[config.mk]
export PLATFORM = asap7
export DESIGN_NAME = fixedpoint_add_arbiter
export DESIGN_NICKNAME = d
export VERILOG_FILES = /design/src/rtl/fxp_pkg.sv /design/src/rtl/FixedPoint_Adder.sv /design/src/rtl/rr_arbiter.sv /design/src/rtl/fixedpoint_add_arbiter.sv
export SDC_FILE = /design/constraint.sdc
export NUM_CORES = 1
export LEC_CHECK = 0
export BUFFER_PORTS_ARGS = -buffer_cell BUFx4_ASAP7_75t_R
export CAP_MARGIN = 20
export CORE_UTILIZATION = 35
export CORNER = WC
export DETAILED_ROUTE_END_ITERATION = 10
export PLACE_DENSITY = 0.63
export REMOVE_ABC_BUFFERS = 1
export SKIP_CTS_REPAIR_TIMING = 1
export SYNTH_ARGS = -nofsm -noshare
export SYNTH_HDL_FRONTEND = slang
export SYNTH_HIERARCHICAL = 1
export SYNTH_MINIMUM_KEEP_SIZE = 0
export SYNTH_SLANG_ARGS = --single-unit
export TNS_END_PERCENT = 100
[constraint.sdc]
# times in ps, capacitances in fF
create_clock -name clk -period 600 [get_ports clk]
set_input_delay 60 -clock clk [delete_from_list [all_inputs] [get_ports clk]]
set_output_delay 60 -clock clk [all_outputs]
set_load 3 [all_outputs]
[src/rtl/fxp_pkg.sv]
// Shared definitions for the fixed-point adder arbiter: FSM encoding and default formats.
package fxp_pkg;

    typedef enum logic [1:0] {
        ST_IDLE = 2'd0,
        ST_ADD  = 2'd1,
        ST_HOLD = 2'd2
    } state_t;

    localparam int DEF_NREQ = 4;
    localparam int DEF_IDW  = 2;
    localparam int DEF_WI1  = 8;
    localparam int DEF_WF1  = 8;
    localparam int DEF_WI2  = 8;
    localparam int DEF_WF2  = 8;
    localparam int DEF_WIO  = 11;
    localparam int DEF_WFO  = 8;
    localparam int DEF_OCW  = 16;

endpackage

[src/rtl/FixedPoint_Adder.sv]
// Signed fixed-point adder: aligns fractions, sums exactly, then truncates/wraps to WIO.WFO
// and flags sums whose integer part does not fit in WIO bits.
module FixedPoint_Adder #(
    parameter int WI1 = 8,
    parameter int WF1 = 8,
    parameter int WI2 = 8,
    parameter int WF2 = 8,
    parameter int WIO = 11,
    parameter int WFO = 8
) (
    input  logic [WI1+WF1-1:0] in1,
    input  logic [WI2+WF2-1:0] in2,
    output logic [WIO+WFO-1:0] FixedPoint_Add_Out,
    output logic               overFlow
);
    localparam int WFM = (WF1 > WF2) ? WF1 : WF2;
    localparam int FW  = (WFM > WFO) ? WFM : WFO;
    localparam int WIM = ((WI1 > WI2) ? WI1 : WI2) + 1;
    localparam int IW  = (WIM > WIO) ? WIM : WIO;
    localparam int W   = IW + FW;

    logic [W-1:0]            a_ext;
    logic [W-1:0]            b_ext;
    logic [W-1:0]            sum;
    logic [W-FW-WIO:0]       top;

    // The working width holds the exact sum, so only the final narrowing can overflow.
    assign a_ext = W'(signed'(in1)) << (FW - WF1);
    assign b_ext = W'(signed'(in2)) << (FW - WF2);
    assign sum   = a_ext + b_ext;

    assign FixedPoint_Add_Out = sum[FW-WFO +: WIO+WFO];
    assign top                = sum[W-1:FW+WIO-1];
    assign overFlow           = !((&top) || (~|top));

endmodule

[src/rtl/rr_arbiter.sv]
// Round-robin grant: first set request bit searching circularly upward from ptr.
module rr_arbiter #(
    parameter int NREQ = 4,
    parameter int IDW  = 2
) (
    input  logic [NREQ-1:0] req,
    input  logic [IDW-1:0]  ptr,
    output logic [NREQ-1:0] grant,
    output logic [IDW-1:0]  gidx
);
    logic           found;
    logic [IDW-1:0] idx;

    always_comb begin
        grant = '0;
        gidx  = '0;
        found = 1'b0;
        idx   = '0;
        for (int i = 0; i < NREQ; i++) begin
            // IDW-bit addition wraps naturally since NREQ is a power of two.
            idx = ptr + IDW'(i);
            if (!found && req[idx]) begin
                found = 1'b1;
                gidx  = idx;
            end
        end
        if (found) grant[gidx] = 1'b1;
    end

endmodule

[src/rtl/fixedpoint_add_arbiter.sv]
// Shares one FixedPoint_Adder among NREQ requesters with round-robin arbitration,
// a held result port and a saturating overflow counter.
module fixedpoint_add_arbiter
    import fxp_pkg::*;
#(
    parameter int NREQ = DEF_NREQ,
    parameter int IDW  = DEF_IDW,
    parameter int WI1  = DEF_WI1,
    parameter int WF1  = DEF_WF1,
    parameter int WI2  = DEF_WI2,
    parameter int WF2  = DEF_WF2,
    parameter int WIO  = DEF_WIO,
    parameter int WFO  = DEF_WFO,
    parameter int OCW  = DEF_OCW
) (
    input  logic                   clk,
    input  logic                   rst,
    input  logic [NREQ-1:0]        req_valid,
    output logic [NREQ-1:0]        req_ready,
    input  logic [NREQ*(WI1+WF1)-1:0] req_in1,
    input  logic [NREQ*(WI2+WF2)-1:0] req_in2,
    output logic                   res_valid,
    input  logic                   res_ready,
    output logic [WIO+WFO-1:0]     res_data,
    output logic [IDW-1:0]         res_id,
    output logic                   res_ovf,
    output logic                   busy,
    output logic [OCW-1:0]         ovf_cnt
);
    localparam int W1 = WI1 + WF1;
    localparam int W2 = WI2 + WF2;
    localparam int WO = WIO + WFO;

    state_t          state_q, state_d;
    logic [IDW-1:0]  rr_ptr_q;
    logic [IDW-1:0]  gidx_q;
    logic [W1-1:0]   op1_q;
    logic [W2-1:0]   op2_q;
    logic            res_valid_q;
    logic [WO-1:0]   res_data_q;
    logic [IDW-1:0]  res_id_q;
    logic            res_ovf_q;
    logic [OCW-1:0]  ovf_cnt_q;

    logic [NREQ-1:0] arb_grant;
    logic [IDW-1:0]  arb_idx;
    logic [W1-1:0]   sel_in1;
    logic [W2-1:0]   sel_in2;
    logic [WO-1:0]   add_out;
    logic            add_ovf;

    rr_arbiter #(
        .NREQ (NREQ),
        .IDW  (IDW)
    ) u_arb (
        .req   (req_valid),
        .ptr   (rr_ptr_q),
        .grant (arb_grant),
        .gidx  (arb_idx)
    );

    FixedPoint_Adder #(
        .WI1 (WI1),
        .WF1 (WF1),
        .WI2 (WI2),
        .WF2 (WF2),
        .WIO (WIO),
        .WFO (WFO)
    ) u_add (
        .in1                (op1_q),
        .in2                (op2_q),
        .FixedPoint_Add_Out (add_out),
        .overFlow           (add_ovf)
    );

    always_comb begin
        sel_in1 = '0;
        sel_in2 = '0;
        for (int i = 0; i < NREQ; i++) begin
            if (arb_idx == IDW'(i)) begin
                sel_in1 = req_in1[i*W1 +: W1];
                sel_in2 = req_in2[i*W2 +: W2];
            end
        end
    end

    always_ff @(posedge clk) begin
        if (rst) state_q <= ST_IDLE;
        else     state_q <= state_d;
    end

    always_comb begin
        state_d = state_q;
        unique case (state_q)
            ST_IDLE: if (|req_valid) state_d = ST_ADD;
            ST_ADD:  state_d = ST_HOLD;
            ST_HOLD: if (res_ready) state_d = ST_IDLE;
            default: state_d = ST_IDLE;
        endcase
    end

    always_comb begin
        req_ready = (state_q == ST_IDLE) ? arb_grant : '0;
        busy      = (state_q != ST_IDLE);
    end

    always_ff @(posedge clk) begin
        if (rst) begin
            rr_ptr_q    <= '0;
            gidx_q      <= '0;
            op1_q       <= '0;
            op2_q       <= '0;
            res_valid_q <= 1'b0;
            res_data_q  <= '0;
            res_id_q    <= '0;
            res_ovf_q   <= 1'b0;
            ovf_cnt_q   <= '0;
        end else begin
            unique case (state_q)
                ST_IDLE: begin
                    if (|req_valid) begin
                        op1_q    <= sel_in1;
                        op2_q    <= sel_in2;
                        gidx_q   <= arb_idx;
                        rr_ptr_q <= arb_idx + IDW'(1);
                    end
                end
                ST_ADD: begin
                    res_data_q  <= add_out;
                    res_ovf_q   <= add_ovf;
                    res_id_q    <= gidx_q;
                    res_valid_q <= 1'b1;
                    if (add_ovf && !(&ovf_cnt_q)) ovf_cnt_q <= ovf_cnt_q + OCW'(1);
                end
                ST_HOLD: begin
                    if (res_ready) res_valid_q <= 1'b0;
                end
                default: ;
            endcase
        end
    end

    assign res_valid = res_valid_q;
    assign res_data  = res_data_q;
    assign res_id    = res_id_q;
    assign res_ovf   = res_ovf_q;
    assign ovf_cnt   = ovf_cnt_q;

endmodule

## After elaboration in Yosys (flattened, before gate mapping)

Index checks and enable logic that the tools add are counted.

| cells by class | value |
|---|---|
| reduce and logical (&&, ||, !) cells | 15 |
| muxes and demuxes | 33 |
| add/sub/neg operators | 5 |
| order comparisons | 6 |
| eq/ne operators | 7 |

Operators by type and width:

| cell | number |
|---|---|
| $mux 16 | 8 |
| $add 16x16->17 | 1 |
| $lt 2x3->1 const B | 5 |
| $mux 2 | 6 |
| $mux 1 | 10 |
| $bmux 1 s2 | 4 |
| $mux 4 | 2 |
| $eq 2x2->1 const B | 3 |
| $pmux 2 s3 | 1 |
| $reduce_and 2->1 | 3 |
| $add 2x1->2 const B | 2 |
| $add 2x2->2 const B | 2 |
| $eq 2x1->1 const B | 2 |
| $logic_and 1x1->1 | 4 |
| $logic_not 2->1 | 2 |
| $ne 2x2->1 const B | 2 |
| $reduce_bool 2->1 | 2 |
| $reduce_or 4->1 | 1 |
| $logic_not 1->1 | 3 |
| $demux 1 s2 | 1 |
| $ge 2x1->1 const B | 1 |
| $pmux 1 s2 | 1 |

| storage, ports and cells | value |
|---|---|
| word-level logic and storage cells | 74 |
| output and inout bits | 44 |
| input bits | 135 |
| register bits | 60 |

## Logic depth before layout (Yosys ltp)

Gate-level depths: netlist of run 1.

| depth | value |
|---|---|
| depth in word-level cells | 18 |
| gate-level depth with buffers | 13 |
| gate-level depth less buffers | 10 |

## Hierarchy

The synthesis of run 1 kept the hierarchy.

Modules (own cells, without submodules):

| module | sequential area each (um2) | times used | cells an instance | area each (um2) |
|---|---|---|---|---|
| fixedpoint_add_arbiter | 22.453 | 1 | 582 | 67.607 |
| FixedPoint_Adder | 0.000 | 1 | 105 | 12.685 |
| rr_arbiter | 0.000 | 1 | 34 | 3.324 |

## Worst setup path after synthesis of run 1

Ideal clock, no wire load.

| path | value |
|---|---|
| path type | register to register |
| from | reg rr_ptr_q[1] |
| to | reg op1_q[11] |
| period minus slack after synthesis | 550.2 ps |
| setup time | 8.5 ps |
| path slack | 49.8 ps |
| path buffers | 5 |
| data arrival time | 541.7 ps |
| stages on the path, launching flop included | 14 |
| data required time | 591.5 ps |
| cell sequence | DFFHQNx1 > INVx1 > BUFx6f > OR2x2 > OR2x2 > OA211x2 > BUFx6f > BUFx2 > BUFx2 > NAND2x1 > OA211x2 > OAI21x1 > OA211x2 > BUFx2 |

| on the way | value |
|---|---|
| word-level cells in the longest chain between the ends | 17 |
| elaborated cells on any way between the ends | 32 |
| those cells by class | add/sub: 3; eq/ne: 3; mux: 19; reduce/logical: 7 |

RTL lines:

| what | line | RTL |
|---|---|---|
| start, declared | fixedpoint_add_arbiter.sv:35 | `logic [IDW-1:0] rr_ptr_q;` |
| start signal, assigned | fixedpoint_add_arbiter.sv:125 | `rr_ptr_q <= arb_idx + IDW'(1);` |
| parallel branches: the longest is 11 deep, another holds $add 2x1->2 | - |  |
| $mux 2 (*) | rr_arbiter.sv:22 | `if (!found && req[idx]) begin` |
| net arb_idx[0] | fixedpoint_add_arbiter.sv:46 | `logic [IDW-1:0] arb_idx;` |
| $logic_not 2->1 | fixedpoint_add_arbiter.sv:80 | `if (arb_idx == IDW'(i)) begin` |
| $mux 16 (3 in series) | fixedpoint_add_arbiter.sv:80 |  |
| $mux 16 (*) | fixedpoint_add_arbiter.sv:80 |  |
| end signal, assigned | fixedpoint_add_arbiter.sv:122 | `op1_q <= sel_in1;` |
| end, declared | fixedpoint_add_arbiter.sv:37 | `logic [W1-1:0] op1_q;` |

Mark *: on every way through the listed nets, which the timed path passes. The select of a mux whose other input is x is not followed.
A chain may end at the register's enable or synchronous reset.

## Worst setup path after layout of run 1

| path | value |
|---|---|
| from | reg op2_q[2] |
| to | reg res_data_q[15], in the netlist res_data[15] |

| on the way | value |
|---|---|
| word-level cells in the longest chain between the ends | 1 |

RTL lines:

| what | line | RTL |
|---|---|---|
| start, declared | fixedpoint_add_arbiter.sv:38 | `logic [W2-1:0] op2_q;` |
| start signal, assigned | fixedpoint_add_arbiter.sv:123 | `op2_q <= sel_in2;` |
| $add 16x16->17 | FixedPoint_Adder.sv:30 | `assign sum = a_ext + b_ext;` |
| net add_out[15] | fixedpoint_add_arbiter.sv:49 | `logic [WO-1:0] add_out;` |
| end signal, assigned | fixedpoint_add_arbiter.sv:129 | `res_data_q <= add_out;` |
| end, declared | fixedpoint_add_arbiter.sv:40 | `logic [WO-1:0] res_data_q;` |

The timed path passes the listed nets, and every way through them passes these cells.

==> results.toml, run 1 <==
[synth]
async_flop_share = 0
synth_top_flop_cell = "DFFHQNx1"
syn_inst = 721
synth_adder_area_share = 0.0253
synth.yosys.seq_area_share = 0.269
synth_comb_area_leader = "compound AO/OA/AOI/OAI gates"
synth_top_cell_by_area = "DFFHQNx1"
ys_seq_elements = 77
synth-simple-area-share = 0.184
ys_types = 40
yosys_warnings = 34
synth_xor_area_frac = 0.0518
yosys-top-cells-count = "108 x INVx1, 103 x BUFx2, 84 x OA211x2"
syn_area_per_cell_um2 = 0.116
syn-cell-area_um2 = 83.6
synth_compound_area_frac = 0.312
synth.most_common_cell = "INVx1"
synth_top_area_frac = 0.269
synth_area_leaders = "DFFHQNx1 27%, OA211x2 12%, BUFx2 9.0%"

[global_route]
m3_usage = 0.129
grt.total_usage = 0.0737
grt_overflow_total = 0
grt_pass1_vias = 5948
grt_max_degree = 54
use_m4 = 0.0389
grt_pass1_wl_um = 2910
grtUsagem2 = 0.170
grt-busiest-layer = "M2"

[die]
die_w_um = 17.5
io_pins = 179
row_count = 56
fp.coreArea_um2 = 233
start_util = 0.359
die_h_um = 17.5
die_area_um2 = 305

[pwr]
power_uw = 444
swShare = 0.315
p_comb_frac = 0.464
p_int_uw = 303
peakVddDrop_mv = 1.11
pwr-share-clk = 0.195
power.density_nw_per_um2 = 4450
power_switching_uw = 140
p_leak_uw = 1.27
pwr-share-seq = 0.341

[run]
drv_cap = 0

[worst_hold_path]
hold_path.class = "in -> reg"

[sta]
period_needed_ps = 541
max_freq_ghz = 1.85
setup_violations = 0
worst_clock_skew_ps = 6.99
slew_violations = 0
rsz0062_at_grt = "false"
finalHoldViolations = 0
timing.final.ws_setup_ps = 58.8
relSlewSlack = 0.253
tightest_slew_ps = 239
period_share = 0.902

[clocking]
clk_latency_ps = 94
numCtsBuffers = 9
cts.sinks = 77
tritoncts = "built"
cts_buffer_depth = 2
clk_pin_slew_worst_paths_ps = 39
h-tree-depth = 3
clock_tree.root_cell = "BUFx4"

[place]
pre_cts_slack_ps = 62.5
placed_area_um2 = 97.8
io_buffers = 178
place.gp.congestion = 0.533
hpwl_um = 1470

[drt]
firstDrtPassIters = 4
dr_wl_m4_um = 195
viasPerCell = 6.75
wl_m3_um = 798
drtIter0Drc = 168
drc = 0
m2Wirelength_um = 779
wl_per_cell_um = 2.00
postRouteAntennaNets = 0
wirelength_um = 1860
vias = 6281

[cells_and_area]
layout.area.seq_um2 = 22.5
drive_above_1_share = 0.539
area_growth_pct = 19.3
multi_input_area_um2 = 48.0
n_fill_cell = 1218
n_antenna_cell = 0
final_area_um2 = 99.8
fin_nets = 951

[run_status]
status = "completed"

[critical_path]
worstSetupEndpointType = "flop"
worstPathRequired_ps = 674
startpoint_type = "flop"
cp_max_fo = 5
cp.arrival_ps = 615
crit_type = "reg -> reg"
## power by group through the flow
stage	clock [µW]	combinational [µW]	sequential, µW
floorplan	0	159	156
global placement	0	207	156
detailed placement	0	208	156
CTS	87.5	208	151
global route	91.3	217	152
finish	86.6	206	151
## layout by cell type, fill, tap and decap left out, types with 2 or more instances in the layout
master	synthesis	final
BUFx4	0	187
INVx1	108	106
OA211x2	84	84
DFFHQNx1	77	76
AO21x1	61	61
NAND2x1	52	52
AND2x2	48	48
AO222x2	25	25
XOR2x2	23	23
OAI21x1	14	14
AND3x1	13	13
MAJx2	13	13
BUFx2	103	11
OR3x1	10	10
OA21x2	10	10
OR2x2	8	8
AOI21x1	8	8
NOR2x1	6	6
OR5x1	5	5
AND4x1	5	5
OR4x2	4	4
NOR3x1	4	4
AOI211x1	4	4
XNOR2x2	4	4
OR4x1	3	3
AND5x1	3	3
OA31x2	3	3
INVx2	0	2
AO31x2	2	2
OR5x2	2	2
INVx3	0	2
BUFx6f	4	2
AO211x2	2	2
FAx1	2	2
## routing by layer
layer	vias up	part of all wire
M1	2616	-
M6	0	0
M5	0	0.047
M7	-	0
M4	96	0.10
M2	3282	0.42
M3	287	0.43
## worst paths after layout
kind                            startpoint                        end  slack, ps  cells after the start
hold reg to reg   ovf_cnt[15]$_SDFFE_PP0P_   ovf_cnt[15]$_SDFFE_PP0P_         91                      1
setup reg to reg     op2_q[2]$_SDFFE_PP0P_  res_data[15]$_SDFFE_PP0P_         59                      9
hold / removal                   res_ready    state_q[1]$_SDFFE_PP0P_          6                      3
setup / recovery     op2_q[2]$_SDFFE_PP0P_  res_data[15]$_SDFFE_PP0P_         59                      9
## cells by family after synthesis
logic type | count (synthesis)
AOI/OAI and AO/OA | 218
xor gates and xnor gates | 27
adders and majority gates | 15
buffers and inverters | 218
DFF | 77
other | 1
and+or+nand+nor | 165
## per-stage QoR
stage / cells / setup TNS (ps) / hold WS (ps) / util
after detailed placement: 914 / 0 / 90.9 / 0.420
after CTS: 929 / 0 / -3.49 / 0.428
final: 930 / 0 / 6.42 / 0.429
after global placement: 914 / 0 / 90.7 / 0.420
after floorplan: 611 / -3795 / 51.3 / -
after global routing: 930 / 0 / 1.03 / 0.429
## worst max-delay path, cell delays in order, from the launching register on
cell and delay (ps):
DFFHQNx1 89, INVx1 39, AO222x2 69, OA211x2 59, AO21x1 42, AO21x2 47
AO21x1 40, FAx1 80, INVx1 18, OA211x2 38
## registers in the layout, summed over array words and instances (netlist names)
signal and flops:
gidx_q 2, op2_q 16, res_id 2, op1_q 16, state_q 2, res_valid 1, res_data 19, rr_ptr_q 2
ovf_cnt 16, res_ovf 1
## final cells by class
type / instances / share of cell area
Clock buffer: 13 / 0.0175
Clock inverter: 2 / 0.00146
Inverter: 108 / 0.0476
Multi-Input combinational cell: 425 / 0.481
Sequential cell: 77 / 0.225
Tap cell: 112 / 0.0327
Tie cell: 1 / 0.000438
Timing Repair Buffer: 192 / 0.194
(Power assumes the default switching activity.)
==> run 2, diff against run 1 <==
--- a/config.mk
+++ b/config.mk
@@ -7,6 +7,7 @@
 export LEC_CHECK = 0
 export BUFFER_PORTS_ARGS = -buffer_cell BUFx4_ASAP7_75t_R
 export CAP_MARGIN = 20
+export CORE_ASPECT_RATIO = 0.9
 export CORE_UTILIZATION = 35
 export CORNER = WC
 export DETAILED_ROUTE_END_ITERATION = 10
==> results.toml, run 2 (synthesis results as in run 1) <==
[die]
row_count = 54
die_area_um2 = 305
fp.coreArea_um2 = 237
die_h_um = 16.7
start_util = 0.353
io_pins = 179
die_w_um = 18.3

[drt]
firstDrtPassIters = 4
wl_per_cell_um = 2.05
drc = 0
vias = 6357
drtIter0Drc = 137
postRouteAntennaNets = 0
wirelength_um = 1900
viasPerCell = 6.87

[global_route]
grt.total_usage = 0.0760
grt_overflow_total = 0
grt_max_degree = 51
grt_pass1_vias = 6066
grt_pass1_wl_um = 3020

[worst_hold_path]
min_from = "rst"
holdPathStages = 3
hold-path-endpoint = "state_q[1]$_SDFFE_PP0P_"
hold_path.class = "in -> reg"

[critical_path]
crit_type = "reg -> reg"
rr_startpoint = "rr_ptr_q[1]$_SDFFE_PP0P_"
worstSetupEndpointType = "flop"
startpoint_type = "flop"
crit-reg2reg-capture = "op1_q[10]$_SDFFE_PP0P_"
crit_start = "rr_ptr_q[1]$_SDFFE_PP0P_"
r2r_cells = 9
worstPathRequired_ps = 691
cp_max_fo = 36
worst-r2r-setup-slack_ps = 25
cp.arrival_ps = 666

[cells_and_area]
n_fill_cell = 1243
n_antenna_cell = 0
drive_above_1_share = 0.539
multi_input_area_um2 = 48.0
area_growth_pct = 19.0
fin_nets = 950
instances_no_fill = 926
largest_reg_flops = 19
layout.area.seq_um2 = 22.5
final_common_cell = "BUFx4"
final_cell_mix = "187 x BUFx4, 106 x INVx1, 84 x OA211x2"

[clocking]
cts.sinks = 77
clk_latency_ps = 96
clock_tree.root_cell = "BUFx4"
tritoncts = "built"
numCtsBuffers = 9
clk_pin_slew_worst_paths_ps = 41
cts_buffer_depth = 2
h-tree-depth = 3

[sta]
rsz0062_at_grt = "false"
period_needed_ps = 575
holdWs_ps = 18.4
tightest_slew_ps = 248
finalHoldViolations = 0
period_share = 0.959
setup_violations = 0
worst_clock_skew_ps = 7.36
timing.final.ws_setup_ps = 24.6
max_freq_ghz = 1.74
slew_violations = 0
relSlewSlack = 0.225

[run_status]
status = "completed"

[place]
hpwl_um = 1460
place.gp.congestion = 0.525
io_buffers = 178
dp.cells = 908
pre_cts_slack_ps = 35.7

[pwr]
power.density_nw_per_um2 = 4470
p_leak_uw = 1.27
peakVddDrop_mv = 1.58
power_uw = 445

[run]
drv_cap = 0
run 2: changes by cell type in the layout (fill, tap and decap cells not counted), sizes merged:
cell,previous run,this run
BUF,205,202
INV,110,113
run 2: power by group:
part	switching, µW	internal (µW)
Sequential	7.40	143
Combinational	91.0	115
Clock	47.1	40.6
run 2: per-layer routing:
layer / up-vias / GRT usage / wire length (µm)
M7: - / 0 / 0
M6: 0 / 0 / 0
M5: 0 / 0.0212 / 68
M4: 90 / 0.0473 / 225
M3: 335 / 0.128 / 780
M2: 3317 / 0.179 / 827
M1: 2615 / - / -
run 2: area by class of cell:
cell class,instances,share of cell area
multi-input cells,425,0.482
flip-flops and latches,77,0.226
tie cells,1,0.000439
inverters,108,0.0478
repair buffers,191,0.193
well taps,108,0.0316
clock inverters,5,0.00483
clock buffers,11,0.0148
run 2: worst max path at each step:
stage                                   to  cells after the start
global placement    op1_q[10]$_SDFFE_PP0P_                      9
global route        op1_q[10]$_SDFFE_PP0P_                      9
floorplan           op1_q[10]$_SDFFE_PP0P_                      8
CTS                 op1_q[10]$_SDFFE_PP0P_                      9
detailed placement  op1_q[10]$_SDFFE_PP0P_                      9
finish              op1_q[10]$_SDFFE_PP0P_                      9
run 2: per-stage QoR:
| step | utilization | cell area, µm² | setup TNS, ps |
|---|---|---|---|
| after global placement | 0.411 | 97.4 | 0 |
| after CTS | 0.419 | 99.4 | 0 |
| final | 0.420 | 99.5 | 0 |
| after floorplan | - | 75.2 | -3795 |
| after detailed placement | 0.411 | 97.4 | 0 |
| after global routing | 0.420 | 99.5 | 0 |
run 2: critical path: stages, from the launching register on:
cell and delay (ps):
DFFHQNx1 80, INVx1 52, OR2x2 58, OR2x2 36, OA211x2 63, BUFx3 68, AND2x2 56, AO21x1 33
AO222x2 65, OA211x2 50
